### config.mk
export PLATFORM = asap7
export DESIGN_NAME = cmp_minmax_seq
export DESIGN_NICKNAME = d
export VERILOG_FILES = /design/src/rtl/cmp_minmax_seq.sv
export SDC_FILE = /design/constraint.sdc
export NUM_CORES = 1
export LEC_CHECK = 0
export ABC_AREA = 1
export BUFFER_PORTS_ARGS = -buffer_cell BUFx4_ASAP7_75t_R
export CAP_MARGIN = 20
export CORE_ASPECT_RATIO = 1.2
export CORE_MARGIN = 1.5
export CORE_UTILIZATION = 30
export CORNER = BC
export DETAILED_ROUTE_END_ITERATION = 10
export PLACE_DENSITY = 0.5
export REMOVE_ABC_BUFFERS = 1
export SLEW_MARGIN = 20
export SYNTH_ARGS = -nofsm -noshare
export SYNTH_HDL_FRONTEND = slang
export SYNTH_SLANG_ARGS = --single-unit
export TNS_END_PERCENT = 100
### constraint.sdc
# times in ps, capacitances in fF
create_clock -name clk -period 710 [get_ports clk]
set_input_delay 142 -clock clk [delete_from_list [all_inputs] [get_ports clk]]
set_output_delay 142 -clock clk [all_outputs]
set_load 5 [all_outputs]
### src/rtl/cmp_minmax_seq.sv
// cmp_minmax_seq -- finds max/min (value and 0-based index) of a run of DEPTH
// unsigned samples using a single shared 4-bit magnitude comparator.
//
// Ports:
//   clk        system clock, all state changes on rising edge
//   rst_n      synchronous active-low reset
//   start      begin a run (only looked at in IDLE)
//   din        sample data
//   din_valid  din is valid
//   din_ready  block accepts din this cycle (WAIT only)
//   busy       run in progress (cycle after accepted start through DONE)
//   done       one-cycle pulse when the run completes
//   max_out    largest sample of the last run
//   min_out    smallest sample of the last run
//   max_idx    index of max_out
//   min_idx    index of min_out
//
// Build option: define CMP_TIE_LAST_EN to report the latest index of an equal
// extreme instead of the earliest. Cycle timing is the same in both builds.

// 4-bit magnitude comparator: 100 a>b, 001 a<b, 010 a==b.
module cmp4 (
  input  logic [3:0] a,
  input  logic [3:0] b,
  output logic [2:0] code
);
  always_comb begin
    code = 3'b010;
    if (a > b)      code = 3'b100;
    else if (a < b) code = 3'b001;
  end
endmodule

module cmp_minmax_seq #(
  parameter int DEPTH = 8,
  parameter int WIDTH = 4
) (
  input  logic             clk,
  input  logic             rst_n,
  input  logic             start,
  input  logic [WIDTH-1:0] din,
  input  logic             din_valid,
  output logic             din_ready,
  output logic             busy,
  output logic             done,
  output logic [WIDTH-1:0] max_out,
  output logic [WIDTH-1:0] min_out,
  output logic [3:0]       max_idx,
  output logic [3:0]       min_idx
);

  if (WIDTH != 4 || DEPTH < 2 || DEPTH > 16) begin : g_bad_param
    $error("cmp_minmax_seq: WIDTH must be 4 and DEPTH in 2..16");
  end

  localparam logic [2:0] GT = 3'b100;
  localparam logic [2:0] LT = 3'b001;
`ifdef CMP_TIE_LAST_EN
  localparam logic [2:0] EQ = 3'b010;
`endif
  localparam logic [3:0] LAST = 4'(DEPTH - 1);

  typedef enum logic [2:0] {IDLE, WAIT, CMP_MAX, CMP_MIN, DONE} state_t;

  state_t           state;
  logic [3:0]       count;
  logic [WIDTH-1:0] s_reg;
  logic [WIDTH-1:0] cmp_b;
  logic [2:0]       code;

  // A side is always the captured sample; B side picks the running extreme
  // being challenged. Result is only consumed in CMP_MAX / CMP_MIN.
  assign cmp_b = (state == CMP_MIN) ? min_out : max_out;

  cmp4 u_cmp (
    .a    (s_reg),
    .b    (cmp_b),
    .code (code)
  );

  // Handshake/status outputs are pure state decodes: no din path to outputs.
  assign din_ready = (state == WAIT);
  assign busy      = (state != IDLE);
  assign done      = (state == DONE);

  always_ff @(posedge clk) begin
    if (!rst_n) begin
      state   <= IDLE;
      count   <= '0;
      s_reg   <= '0;
      max_out <= '0;
      min_out <= '0;
      max_idx <= '0;
      min_idx <= '0;
    end else begin
      case (state)
        IDLE: begin
          if (start) begin
            state <= WAIT;
            count <= '0;
          end
        end
        WAIT: begin
          if (din_valid && din_ready) begin
            s_reg <= din;
            // First sample seeds both extremes; no compare needed.
            if (count == '0) begin
              max_out <= din;
              min_out <= din;
              max_idx <= '0;
              min_idx <= '0;
              count   <= 4'd1;
            end else begin
              state <= CMP_MAX;
            end
          end
        end
        CMP_MAX: begin
          if (code == GT) begin
            max_out <= s_reg;
            max_idx <= count;
          end
`ifdef CMP_TIE_LAST_EN
          else if (code == EQ) begin
            max_idx <= count;
          end
`endif
          state <= CMP_MIN;
        end
        CMP_MIN: begin
          if (code == LT) begin
            min_out <= s_reg;
            min_idx <= count;
          end
`ifdef CMP_TIE_LAST_EN
          else if (code == EQ) begin
            min_idx <= count;
          end
`endif
          if (count == LAST) begin
            state <= DONE;
          end else begin
            count <= count + 4'd1;
            state <= WAIT;
          end
        end
        DONE:    state <= IDLE;
        default: state <= IDLE;
      endcase
    end
  end

endmodule
* Word level (Yosys, flattened, before mapping) *
Cells that the tools add are included.

cells by class
  $add $sub $neg = 1
  multiply operators = 0
  divide/modulo/power cells = 0
  magnitude comparators = 2
  eq/ne operators = 14
  shifts and indexed selects = 0
  mux-type cells = 25
  bitwise operators = 0
  reduce and logical (&&, ||, !) cells = 12

operator list
  operator               count
  $mux W4                13
  $pmux W4 S2            4
  $mux W3                5
  $pmux W3 S4            1
  $pmux W4 S3            1
  $ne A2 B2 Y1 const B   4
  $reduce_and A4 Y1      2
  $eq A3 B1 Y1 const B   2
  $eq A3 B2 Y1 const B   2
  $eq A3 B3 Y1 const B   2
  $ne A2 B1 Y1 const B   3
  $reduce_bool A3 Y1     2
  $reduce_and A5 Y1      1
  $add A4 B1 Y4 const B  1
  $eq A4 B3 Y1 const B   1
  $gt A4 B4 Y1           1
  $logic_not A4 Y1       1
  $lt A4 B4 Y1           1
  $reduce_bool A2 Y1     2
  $logic_not A3 Y1       1
  $reduce_and A3 Y1      1
  $mux W2                1
  $reduce_and A2 Y1      1
  $logic_and A1 B1 Y1    1

storage, ports and cells
  register bits = 27
  bits in latches = 0
  RAM bits = 0
  bits in read-only memories = 0
  input bits = 8
  output and inout port bits = 19
  word-level logic and storage cells = 61
  memories = 0

* Logic depth before layout (Yosys ltp) *
Gate-level depths: netlist (run 1).

  word-level depth = 8
  depth in mapped cells = 12
  mapped depth without buffers = 11

* Hierarchy *
From an unflattened synthesis (run 1), not the netlist that was laid out.

second synthesis, totals
  cells, all modules = 244
  area total of the unflattened synthesis = 26.915 um^2

modules (own cells, without submodules)
  module          instances  cells an instance  area each (um^2)  sequential area each (um^2)
  cmp_minmax_seq  1          218                24.553            7.873
  cmp4            1          26                 2.362             0.000

* Worst setup path before layout (run 1) *
No wires, ideal clock.

  path kind = register to output
  start = reg state[2]
  end = out din_ready
  arrival time = 126.5 ps
  data required time = 568.0 ps
  path slack = 441.5 ps
  cell stages (with the launch flop) = 5
  buffers on the path = 0
  cells stage by stage = DFFHQNx1 > INVx3 > NOR2x2 > NAND2x1 > INVx1

on the way
  word-level cells in the longest chain between the ends = 1

ends and longest elaborated chain
  what                    line  text
  from (decl)             65    state_t state;
  from (signal assigned)  88    state <= IDLE;
  from (signal assigned)  99    state <= WAIT;
  from (signal assigned)  114   state <= CMP_MAX;
  $eq A3 B1 Y1            82    assign din_ready = (state == WAIT);
  to (decl)               43    output logic din_ready,

Every way passes these cells.

* Worst setup path in the final report (run 1) *
Ends and elaborated chain as after synthesis.

==> results of run 1 <==
[layer usage]
metal / track usage / vias up / part of all wire
M7: 0 / - / 0
M6: 0 / 0 / 0
M5: 0.0141 / 0 / 0.028
M4: 0.0139 / 15 / 0.051
M3: 0.109 / 62 / 0.54
M2: 0.101 / 1144 / 0.38
M1: - / 862 / -
[cells by family after synthesis]
family          after synthesis
simple gates                 92
compound gates               81
buf+inv                      48
flops                        27
[final cells by class]
cell class	instances	area share
Tap cell	78	0.0676
Timing Repair Buffer	27	0.0849
Clock buffer	3	0.00650
Sequential cell	27	0.234
Clock inverter	1	0.00346
Inverter	39	0.0524
Multi-Input combinational cell	173	0.551
[worst min-delay path, cell delays in order, from the launching register on]
cell	delay [ps]
DFFHQNx1	40
INVx1	8
OAI21x1	6
AOI21x1	6
[metrics by stage]
step | std cells | cell area, um2
2_1_floorplan | 239 | 28.2
3_3_place_gp | 343 | 33.1
3_5_place_dp | 344 | 33.3
4_1_cts | 348 | 33.7
5_1_grt | 348 | 33.7
6_report | 348 | 33.7
[power breakdown]
part | switching [mW] | internal (mW) | total (mW)
sequential | 0.00501 | 0.0642 | 0.0692
clock | 0.0217 | 0.00741 | 0.0291
combinational | 0.0466 | 0.0263 | 0.0729
[path summary, 6_finish.rpt]
check / endpoint / cells past startpoint
worst max-delay path: din_ready / 5
worst min-delay path: max_idx[3] / 3
worst max register to register: max_out[0] / 10
worst min register to register: max_idx[3] / 3
[placed cells by master, fill, tap and decap left out, types with 6 or more instances in the layout]
cell / synthesis / layout
AOI21x1: 32 / 32
NAND3x1: 14 / 14
AND2x2: 6 / 6
BUFx4: 0 / 26
NAND2x1: 23 / 23
INVx1: 36 / 36
NOR2x1: 22 / 22
AO21x1: 12 / 12
DFFHQNx1: 27 / 27
AND3x1: 16 / 16
OAI21x1: 27 / 27
==> results by group, run 1 <==
Power
  – Power Density: between 5000 and 6000 nW/um2
  – Power, Total: approximately 170 uW
  – Peak VDD IR: roughly 0.0014 V
  – Pleak: ~20 nW

Setup path
  – Critical path's slowest cell: DFFHQNx1
  – CP startpoint: state[2]
  – Reg-to-Reg Start: state[1]
  – Reg2Reg Setup Slack: about 380 ps
  – CP top delay family: flip-flops
  – Worst path arrival time: between 200 and 250 ps
  – Worst-path maximum fanout: 9
  – Crit path buf inv count: 3
  – Worst path cell trace: INVx3 -> NOR2x2 -> NAND2x1 -> INVx1 -> BUFx4
  – Worst path required time: roughly 570 ps
  – CP Class: flip-flop to primary output
  – Crit-path max cell delay: approximately 59 ps
  – Crit path capture type: primary output
  – Crit path launch type: flip-flop

Global routing
  – GRT Residual Overflow: 0
  – First-pass GRT wire length: about 1.0 mm
  – Vias in the first global route: 2,000
  – Pin count of the biggest net entering global routing: 20
  – Total GRT Usage: 0.0494

Timing
  – Final Setup Violations: 0
  – Slew @ Worst Pin: about 92 ps
  – RSZ-0062 raised after global routing: false
  – Final TNS setup: 0 ps
  – Clk_skew: between 6 and 7 ps
  – Tcrit/Tclk final: 0.486
  – Slew Limit Fails: 0
  – PnR worst setup slack: between 300 and 400 ps
  – Final min period: roughly 350 ps
  – Hold Vio Cnt, Final: 0
  – Final hold slack: 46.1 ps
  – Slew HR: 0.711
  – Achievable frequency: around 2.9 GHz

Floorplanning
  – Core Rows: 39
  – Full die area: about 160 um2
  – I/O pins: 27
  – Die X: between 10 and 15 um
  – Die Height: around 14 um
  – Initial Util: 0.309
  – Core area: about 94 um2

Clock tree
  – Worst-path clk slew: ~44 ps
  – Number of clock sinks: 27
  – CTS buffer count: 3
  – PostCTS Resize Cnt: 0
  – Clock Path Buffers: 2
  – CTS tree: done
  – Clock insertion delay at the later pin of the skew report: roughly 43 ps
  – CTS hold repair buffers: 0
  – Postcts setup bufs: 0
  – CTS H-Tree Depth: 1
  – CTS root buffer: BUFx2

Logic synthesis
  – Synth unique cells: 24
  – Xor and xnor area share after synthesis: 0
  – Ys async rst share: 0
  – Post-synthesis simple-gate area fraction: 0.329
  – Compound-Gate Fraction of Synth Area: 0.311
  – Post-Synthesis Cells: between 200 and 250
  – Avg Inst Size Synth: 0.117 um2
  – Adder-cell share of the synthesized area: 0
  – Sequential area share after synthesis: 0.271
  – Yosys warns: 1
  – Main synth FF type: DFFHQNx1
  – Top cells by count, synth: INVx1 (36), AOI21x1 (32), DFFHQNx1 (27), OAI21x1 (27), NAND2x1 (23)
  – Most frequent cell after synthesis: INVx1
  – Synth top area share: 0.271
  – Combinational family with the most area after synthesis: simple AND/OR/NAND/NOR gates
  – Post-synthesis register bit count: 27
  – Syn Std Cell Area: between 20 and 30 um2
  – Largest area contributor in the netlist: DFFHQNx1
  – Dominant cells by area after synthesis: DFFHQNx1 (27%), AOI21x1 (13%), OAI21x1 (11%)

Finish
  – Reg area: between 7 and 8 um2
  – Fraction of layout cells with a size suffix above 1: 0.211
  – Synth-to-Final Area Change: 16.1%
  – Final Util: 0.359
  – # diodes: 0
  – Multi-input logic area: ~19 um2
  – Nets@finish: 279
  – Filler Cell Count: about 500

Placement
  – Gpl congestion: between 0.5 and 0.6
  – Worst slack at placement: about 390 ps
  – IO Port Bufs: 26
  – Final HPWL from detailed placement: about 520 um

Routing
  – Pre-Repair DR Iteration Count: 2
  – M2 Wirelength: between 200 and 300 um
  – Via count: roughly 2,100
  – WL M3: 348 um
  – 1st-iter DRT viols: 34
  – Post-route ant nets: 0
  – Total Wirelength: approximately 650 um
  – Drt via density: around 6.0
  – DRC viols: 0
  – M4 wire length: about 33 um
  – WL/cell: 1.87 um

Hold path
  – Worst hold path type: flip-flop to flip-flop
  – Hold Crit Start: max_idx[3]

Outcome
  – Status: complete, no violations

Flow run
  – Maxcap violations: 0
No activity file was read; power rests on OpenSTA's default activity.
==> inputs of run 2 (changes only) <==
--- a/config.mk
+++ b/config.mk
@@ -13,7 +13,7 @@
 export CORE_UTILIZATION = 30
 export CORNER = BC
 export DETAILED_ROUTE_END_ITERATION = 10
-export PLACE_DENSITY = 0.5
+export PLACE_DENSITY = 0.51
 export REMOVE_ABC_BUFFERS = 1
 export SLEW_MARGIN = 20
 export SYNTH_ARGS = -nofsm -noshare
==> constraint.sdc (replaced) <==
# times in ps, capacitances in fF
create_clock -name clk -period 305 [get_ports clk]
set_input_delay 61 -clock clk [delete_from_list [all_inputs] [get_ports clk]]
set_output_delay 61 -clock clk [all_outputs]
set_load 5 [all_outputs]
==> results by group, run 2 (synthesis gave the netlist of run 1 again) <==
Outcome
  – Status: complete, no violations

Timing
  – Clk_skew: 3.36 ps (-2.69 ps)
  – Slew HR: 0.716 (+0.00453)
  – Tcrit/Tclk final: 0.900
  – Achievable frequency: around 3.6 GHz
  – Final TNS setup: 0 ps (unchanged)
  – Final Setup Violations: 0 (unchanged)
  – Hold Vio Cnt, Final: 0 (unchanged)
  – RSZ-0062 raised after global routing: false
  – Slew Limit Fails: 0 (unchanged)
  – Slew @ Worst Pin: 91.0 ps (-1.45 ps)
  – Final hold slack: 45.9 ps (-0.269 ps)
  – Final min period: between 200 and 300 ps

Setup path
  – Worst path arrival time: 303 ps (+99 ps)
  – Crit path capture type: flip-flop
  – Crit-path max cell delay: 58 ps (about the same)
  – Crit path buf inv count: 1 (-2)
  – FF-to-FF End: max_out[3]
  – Worst path required time: 333 ps (-235 ps)
  – Reg2Reg Setup Slack: 30 ps (-348 ps)
  – Crit path launch type: flip-flop
  – CP top delay family: simple AND/OR/NAND/NOR gates
  – Worst-path maximum fanout: 9 (unchanged)
  – Critical path's slowest cell: DFFHQNx1
  – CP Class: flip-flop to flip-flop
  – R2R depth: 11 (+1)
  – Worst path cell trace: INVx3 -> NOR2x2 -> NAND2x2 -> NAND2x1 -> AOI21x1 -> NOR2x1 -> NAND2x1 -> NOR2x1 -> OAI21x1 -> NAND3x1 -> AOI21x1
  – CP startpoint: state[2]
  – Reg-to-Reg Start: state[2]

Global routing
  – M2 GRT Util: 0.0982 (-0.00261)
  – M4 Resource Use GR: 0.0125 (-0.00142)
  – First-pass GRT wire length: 1.02 mm (-2.8%)
  – Total GRT Usage: 0.0473 (-0.00215)
  – GRT Residual Overflow: 0 (unchanged)
  – GRT Max-Usage Layer: M3
  – Vias in the first global route: 2,093 (+4.7%)
  – Pin count of the biggest net entering global routing: 19 (-5.0%)
  – M3 Usage GRT: 0.104 (-0.00486)

Floorplanning
  – Core area: 93.8 um2 (unchanged)
  – Die X: 12.0 um (unchanged)
  – Die Height: 13.8 um (unchanged)
  – Initial Util: 0.309 (unchanged)
  – Full die area: 165 um2 (unchanged)
  – Core Rows: 39 (unchanged)
  – I/O pins: 27 (unchanged)

Routing
  – Total Wirelength: 620 um (-4.6%)
  – M2 Wirelength: 244 um (-2.4%)
  – Via count: 2,044 (-1.9%)
  – WL/cell: 1.77 um (-5.4%)
  – WL M3: 330 um (-5.2%)
  – Post-route ant nets: 0 (unchanged)
  – Drt via density: 5.82 (-2.7%)
  – Pre-Repair DR Iteration Count: 2 (unchanged)
  – M4 wire length: 30 um (-9.1%)
  – 1st-iter DRT viols: 30 (-12%)
  – DRC viols: 0 (unchanged)

Clock tree
  – CTS root buffer: BUFx2
  – PostCTS Resize Cnt: 0 (unchanged)
  – Clock Path Buffers: 2 (unchanged)
  – Number of clock sinks: 27 (unchanged)
  – CTS buffer count: 3 (unchanged)
  – CTS hold repair buffers: 0 (unchanged)
  – Postcts setup bufs: 0 (unchanged)
  – Worst-path clk slew: 36 ps (-7 ps)
  – Clock insertion delay at the later pin of the skew report: 39 ps (-4 ps)
  – CTS H-Tree Depth: 1 (unchanged)
  – CTS tree: done

Finish
  – Synth-to-Final Area Change: 17.0%
  – Design area: 33.9 um2 (+0.78%)
  – Fraction of layout cells with a size suffix above 1: 0.220 (+0.00867)
  – # diodes: 0 (unchanged)
  – Nets@finish: 282 (+1.1%)
  – Commonest non-fill, non-tap cell in the layout: INVx1
  – Final non-filler cell total: 351 (+0.86%)
  – Filler Cell Count: 494 (-0.40%)
  – Commonest cells after routing, fill and taps aside: INVx1 (36), AOI21x1 (32), OAI21x1 (27), DFFHQNx1 (27), BUFx4 (26)

Power
  – Clk pwr share: 0.196 (+0.026)
  – Power share of the sequential group: 0.388 (-0.016)
  – Switching part of the total: 0.399 (-0.0292)
  – Peak VDD IR: 0.00232 V (+64%)
  – Power Density: 12,100 nW/um2 (+140%)
  – Power, Total: 410 uW (+140%)
  – Cell Int Power: 246 uW (+150%)
  – Gate power share: 0.416 (-0.010)
  – Psw: 163 uW (+120%)
  – Pleak: 20.2 nW (+1.8%)

Flow run
  – Maxcap violations: 0 (unchanged)

Placement
  – Final HPWL from detailed placement: 504 um (-3.0%)
  – IO Port Bufs: 26 (unchanged)
  – Gpl congestion: 0.522 (+1.7%)
  – Placed inst area: 33.5 um2 (+0.44%)
  – Cells after DPL: 347 (+0.87%)

Hold path
  – Worst hold path type: flip-flop to flip-flop
  – Hold Path Sink: max_idx[2]
  – Hold Crit Start: max_idx[2]
  – WHS Path Cells: 3 (unchanged)
[run 2: layout make-up]
cell class	instances	area, um2	share of cell area
repair buffers	30	3.00	0.0885
well taps	78	2.27	0.0670
flip-flops and latches	27	7.87	0.232
multi-input cells	173	18.6	0.547
clock buffers	4	0.452	0.0133
inverters	39	1.76	0.0520
[run 2: worst reg2reg max path: stages (launching register included)]
cell	delay (ps)
DFFHQNx1	58
INVx3	14
NOR2x2	22
NAND2x2	35
NAND2x1	20
AOI21x1	17
NOR2x1	11
NAND2x1	13
NOR2x1	10
OAI21x1	40
NAND3x1	13
AOI21x1	12
[run 2: power by group through the flow]
| stage | combinational (mW) | clock (mW) | sequential, mW |
|---|---|---|---|
| floorplan | 0.135 | 0 | 0.165 |
| global placement | 0.172 | 0 | 0.164 |
| detailed placement | 0.172 | 0 | 0.164 |
| CTS | 0.172 | 0.0814 | 0.159 |
| global route | 0.180 | 0.0851 | 0.160 |
| finish | 0.170 | 0.0804 | 0.159 |
[run 2: worst max path at each step]
stage,to,slack [ps],cells after the start
2_1_floorplan,min_idx[1],5,9
3_3_place_gp,max_idx[2],36,11
3_5_place_dp,max_idx[2],35,11
4_1_cts,max_out[3],29,11
5_1_grt,max_out[3],15,11
6_report,max_out[3],30,11
[run 2: metrics by stage]
step	setup slack (ps)	util
2_1_floorplan	4.54	-
3_3_place_gp	35.6	0.357
3_5_place_dp	34.8	0.357
4_1_cts	28.5	0.362
5_1_grt	15.4	0.362
6_report	30.4	0.362
[run 2: per-layer routing]
layer	vias up	part of all wire
M3	61	0.53
M6	0	0
M4	15	0.048
M1	868	-
M2	1100	0.39
M7	-	0
M5	0	0.024
==> inputs of run 3 (changes only) <==
--- a/config.mk
+++ b/config.mk
@@ -13,7 +13,7 @@
 export CORE_UTILIZATION = 30
 export CORNER = BC
 export DETAILED_ROUTE_END_ITERATION = 10
-export PLACE_DENSITY = 0.51
+export PLACE_DENSITY = 0.5
 export REMOVE_ABC_BUFFERS = 1
 export SLEW_MARGIN = 20
 export SYNTH_ARGS = -nofsm -noshare
==> constraint.sdc (replaced) <==
# times in ps, capacitances in fF
create_clock -name clk -period 260 [get_ports clk]
set_input_delay 52 -clock clk [delete_from_list [all_inputs] [get_ports clk]]
set_output_delay 52 -clock clk [all_outputs]
set_load 5 [all_outputs]
==> results by group, run 3 (synthesis gave the netlist of run 1 again) <==
Routing
  – WL M3: 337 um (+2.1%)
  – Post-route ant nets: 0 (unchanged)
  – Pre-Repair DR Iteration Count: 2 (unchanged)
  – Total Wirelength: 652 um (+5.2%)
  – Drt via density: 5.99 (+2.8%)
  – WL/cell: 1.82 um (+3.1%)
  – M2 Wirelength: 268 um (+9.8%)
  – DRC viols: 0 (unchanged)
  – 1st-iter DRT viols: 21 (-30%)
  – M4 wire length: 30 um (unchanged)
  – Via count: 2,143 (+4.8%)

Finish
  – Final Util: 0.368 (+0.00622)
  – Fraction of layout cells with a size suffix above 1: 0.243 (+0.0231)
  – Filler Cell Count: 501 (+1.4%)
  – Commonest cells after routing, fill and taps aside: INVx1 (36), AOI21x1 (32), OAI21x1 (27), DFFHQNx1 (26), BUFx4 (26)
  – # diodes: 0 (unchanged)
  – Multi-input logic area: 18.6 um2 (unchanged)
  – Reg area: 7.89 um2 (+0.19%)
  – Commonest non-fill, non-tap cell in the layout: INVx1
  – Nets@finish: 289 (+2.5%)
  – Synth-to-Final Area Change: 19.0%

Floorplanning
  – Full die area: 165 um2 (unchanged)
  – Die Height: 13.8 um (unchanged)
  – Die X: 12.0 um (unchanged)
  – I/O pins: 27 (unchanged)
  – Core area: 93.8 um2 (unchanged)
  – Initial Util: 0.309 (unchanged)
  – Core Rows: 39 (unchanged)

Setup path
  – Critical path's slowest cell: DFFHQNx1
  – Reg2Reg Setup Slack: 11 ps (-19 ps)
  – Reg-to-Reg Start: state[2]
  – Crit-path max cell delay: 56 ps (about the same)
  – CP Class: flip-flop to flip-flop
  – CP top delay family: buffers and inverters
  – Crit path capture type: flip-flop
  – Crit path launch type: flip-flop
  – Crit path buf inv count: 5 (+4)
  – Worst path required time: 290 ps (-43 ps)
  – Worst-path maximum fanout: 10 (+1)
  – CP Depth: 13 (+2)
  – Setup crit end: min_out[2]
  – Worst path arrival time: 279 ps (-24 ps)
  – CP startpoint: state[2]
  – R2R depth: 13 (+2)
  – Worst path cell trace: INVx3 -> NOR2x2 -> BUFx6f -> NAND3x1 -> AOI21x1 -> INVx1 -> OAI21x1 -> INVx1 -> OAI21x1 -> AOI21x1 -> BUFx3 -> OAI21x1 -> AOI21x1
  – FF-to-FF End: min_out[2]

Power
  – Pleak: 21.0 nW (+3.8%)
  – Peak VDD IR: 0.00306 V (+32%)
  – Power Density: 13,500 nW/um2 (+12%)

Clock tree
  – CTS H-Tree Depth: 1 (unchanged)
  – CTS hold repair buffers: 0 (unchanged)
  – Worst-path clk slew: 35 ps (about the same)
  – Clock insertion delay at the later pin of the skew report: 40 ps (about the same)
  – CTS buffer count: 3 (unchanged)
  – CTS tree: done
  – Clock Path Buffers: 2 (unchanged)
  – CTS root buffer: BUFx2
  – Number of clock sinks: 27 (unchanged)

Outcome
  – Status: complete, no violations

Global routing
  – Vias in the first global route: 2,047 (-2.2%)
  – GRT Residual Overflow: 0 (unchanged)
  – First-pass GRT wire length: 1.03 mm (+0.98%)
  – Total GRT Usage: 0.0485 (+0.00129)
  – Pin count of the biggest net entering global routing: 19 (unchanged)

Timing
  – Slew HR: 0.709 (-0.00661)
  – Hold Vio Cnt, Final: 0 (unchanged)
  – Achievable frequency: 4.02 GHz (+10%)
  – Final min period: 249 ps (-25.6 ps)
  – Clk_skew: 4.54 ps (+1.17 ps)
  – Slew @ Worst Pin: 93.1 ps (+2.11 ps)
  – RSZ-0062 raised after global routing: false
  – Tcrit/Tclk final: 0.958 (+0.0573)
  – Final Setup Violations: 0 (unchanged)
  – Final hold slack: 40.2 ps (-5.65 ps)
  – Slew Limit Fails: 0 (unchanged)

Placement
  – Final HPWL from detailed placement: 515 um (+2.1%)
  – Gpl congestion: 0.527 (+1.1%)
  – IO Port Bufs: 26 (unchanged)

Hold path
  – Worst hold path type: primary input to flip-flop

Flow run
  – Maxcap violations: 0 (unchanged)
run 3: area by class of cell:
type,instances,area share
clock buffer,4,0.00845
inverter,39,0.0511
multi-input combinational,173,0.538
sequential,27,0.229
tap,78,0.0659
timing repair buffer,37,0.108
run 3: worst reg2reg max path: stages, from the launching register on:
cell and delay [ps]:
DFFHQNx1 56, INVx3 14, NOR2x2 17, BUFx6f 21, NAND3x1 15, AOI21x1 12, INVx1 11, OAI21x1 12
INVx1 11, OAI21x1 14, AOI21x1 14, BUFx3 24, OAI21x1 13, AOI21x1 11
run 3: routing by layer:
metal / share of wire / track usage
M7: 0 / 0
M6: 0 / 0
M5: 0.025 / 0.0134
M4: 0.046 / 0.0121
M3: 0.52 / 0.106
M2: 0.41 / 0.102
run 3: timing repair:
item | in CTS | in global routing
setup endpoints to repair | 0 | 4
gates resized for setup | 0 | 1
setup buffers | 0 | 2
run 3: how the worst min path moves through the flow:
stage	start	end	cells after the start
5_1_grt	rst_n	min_out[2]	3
3_3_place_gp	max_idx[2]	max_idx[2]	3
4_1_cts	rst_n	min_out[2]	3
6_report	rst_n	min_out[2]	3
2_1_floorplan	count[3]	count[3]	1
3_5_place_dp	max_idx[2]	max_idx[2]	3
run 3: power by group:
group | total (mW) | leakage, nW | switching, mW | internal (mW)
Combinational | 0.208 | 16.3 | 0.131 | 0.0768
Clock | 0.0701 | 0.174 | 0.0493 | 0.0208
Sequential | 0.187 | 4.45 | 0.0114 | 0.175
run 3: per-stage QoR:
step | total power [mW] | area (um2) | setup TNS, ps | instances | setup slack, ps
after floorplan | 0.351 | 28.2 | -544 | 239 | -40.5
after global placement | 0.401 | 34.0 | 0 | 352 | 12.8
after detailed placement | 0.401 | 34.0 | 0 | 352 | 11.3
after CTS | 0.468 | 34.3 | 0 | 356 | 8.15
after global routing | 0.482 | 34.5 | 0 | 358 | 0.119
final | 0.465 | 34.5 | 0 | 358 | 11.0
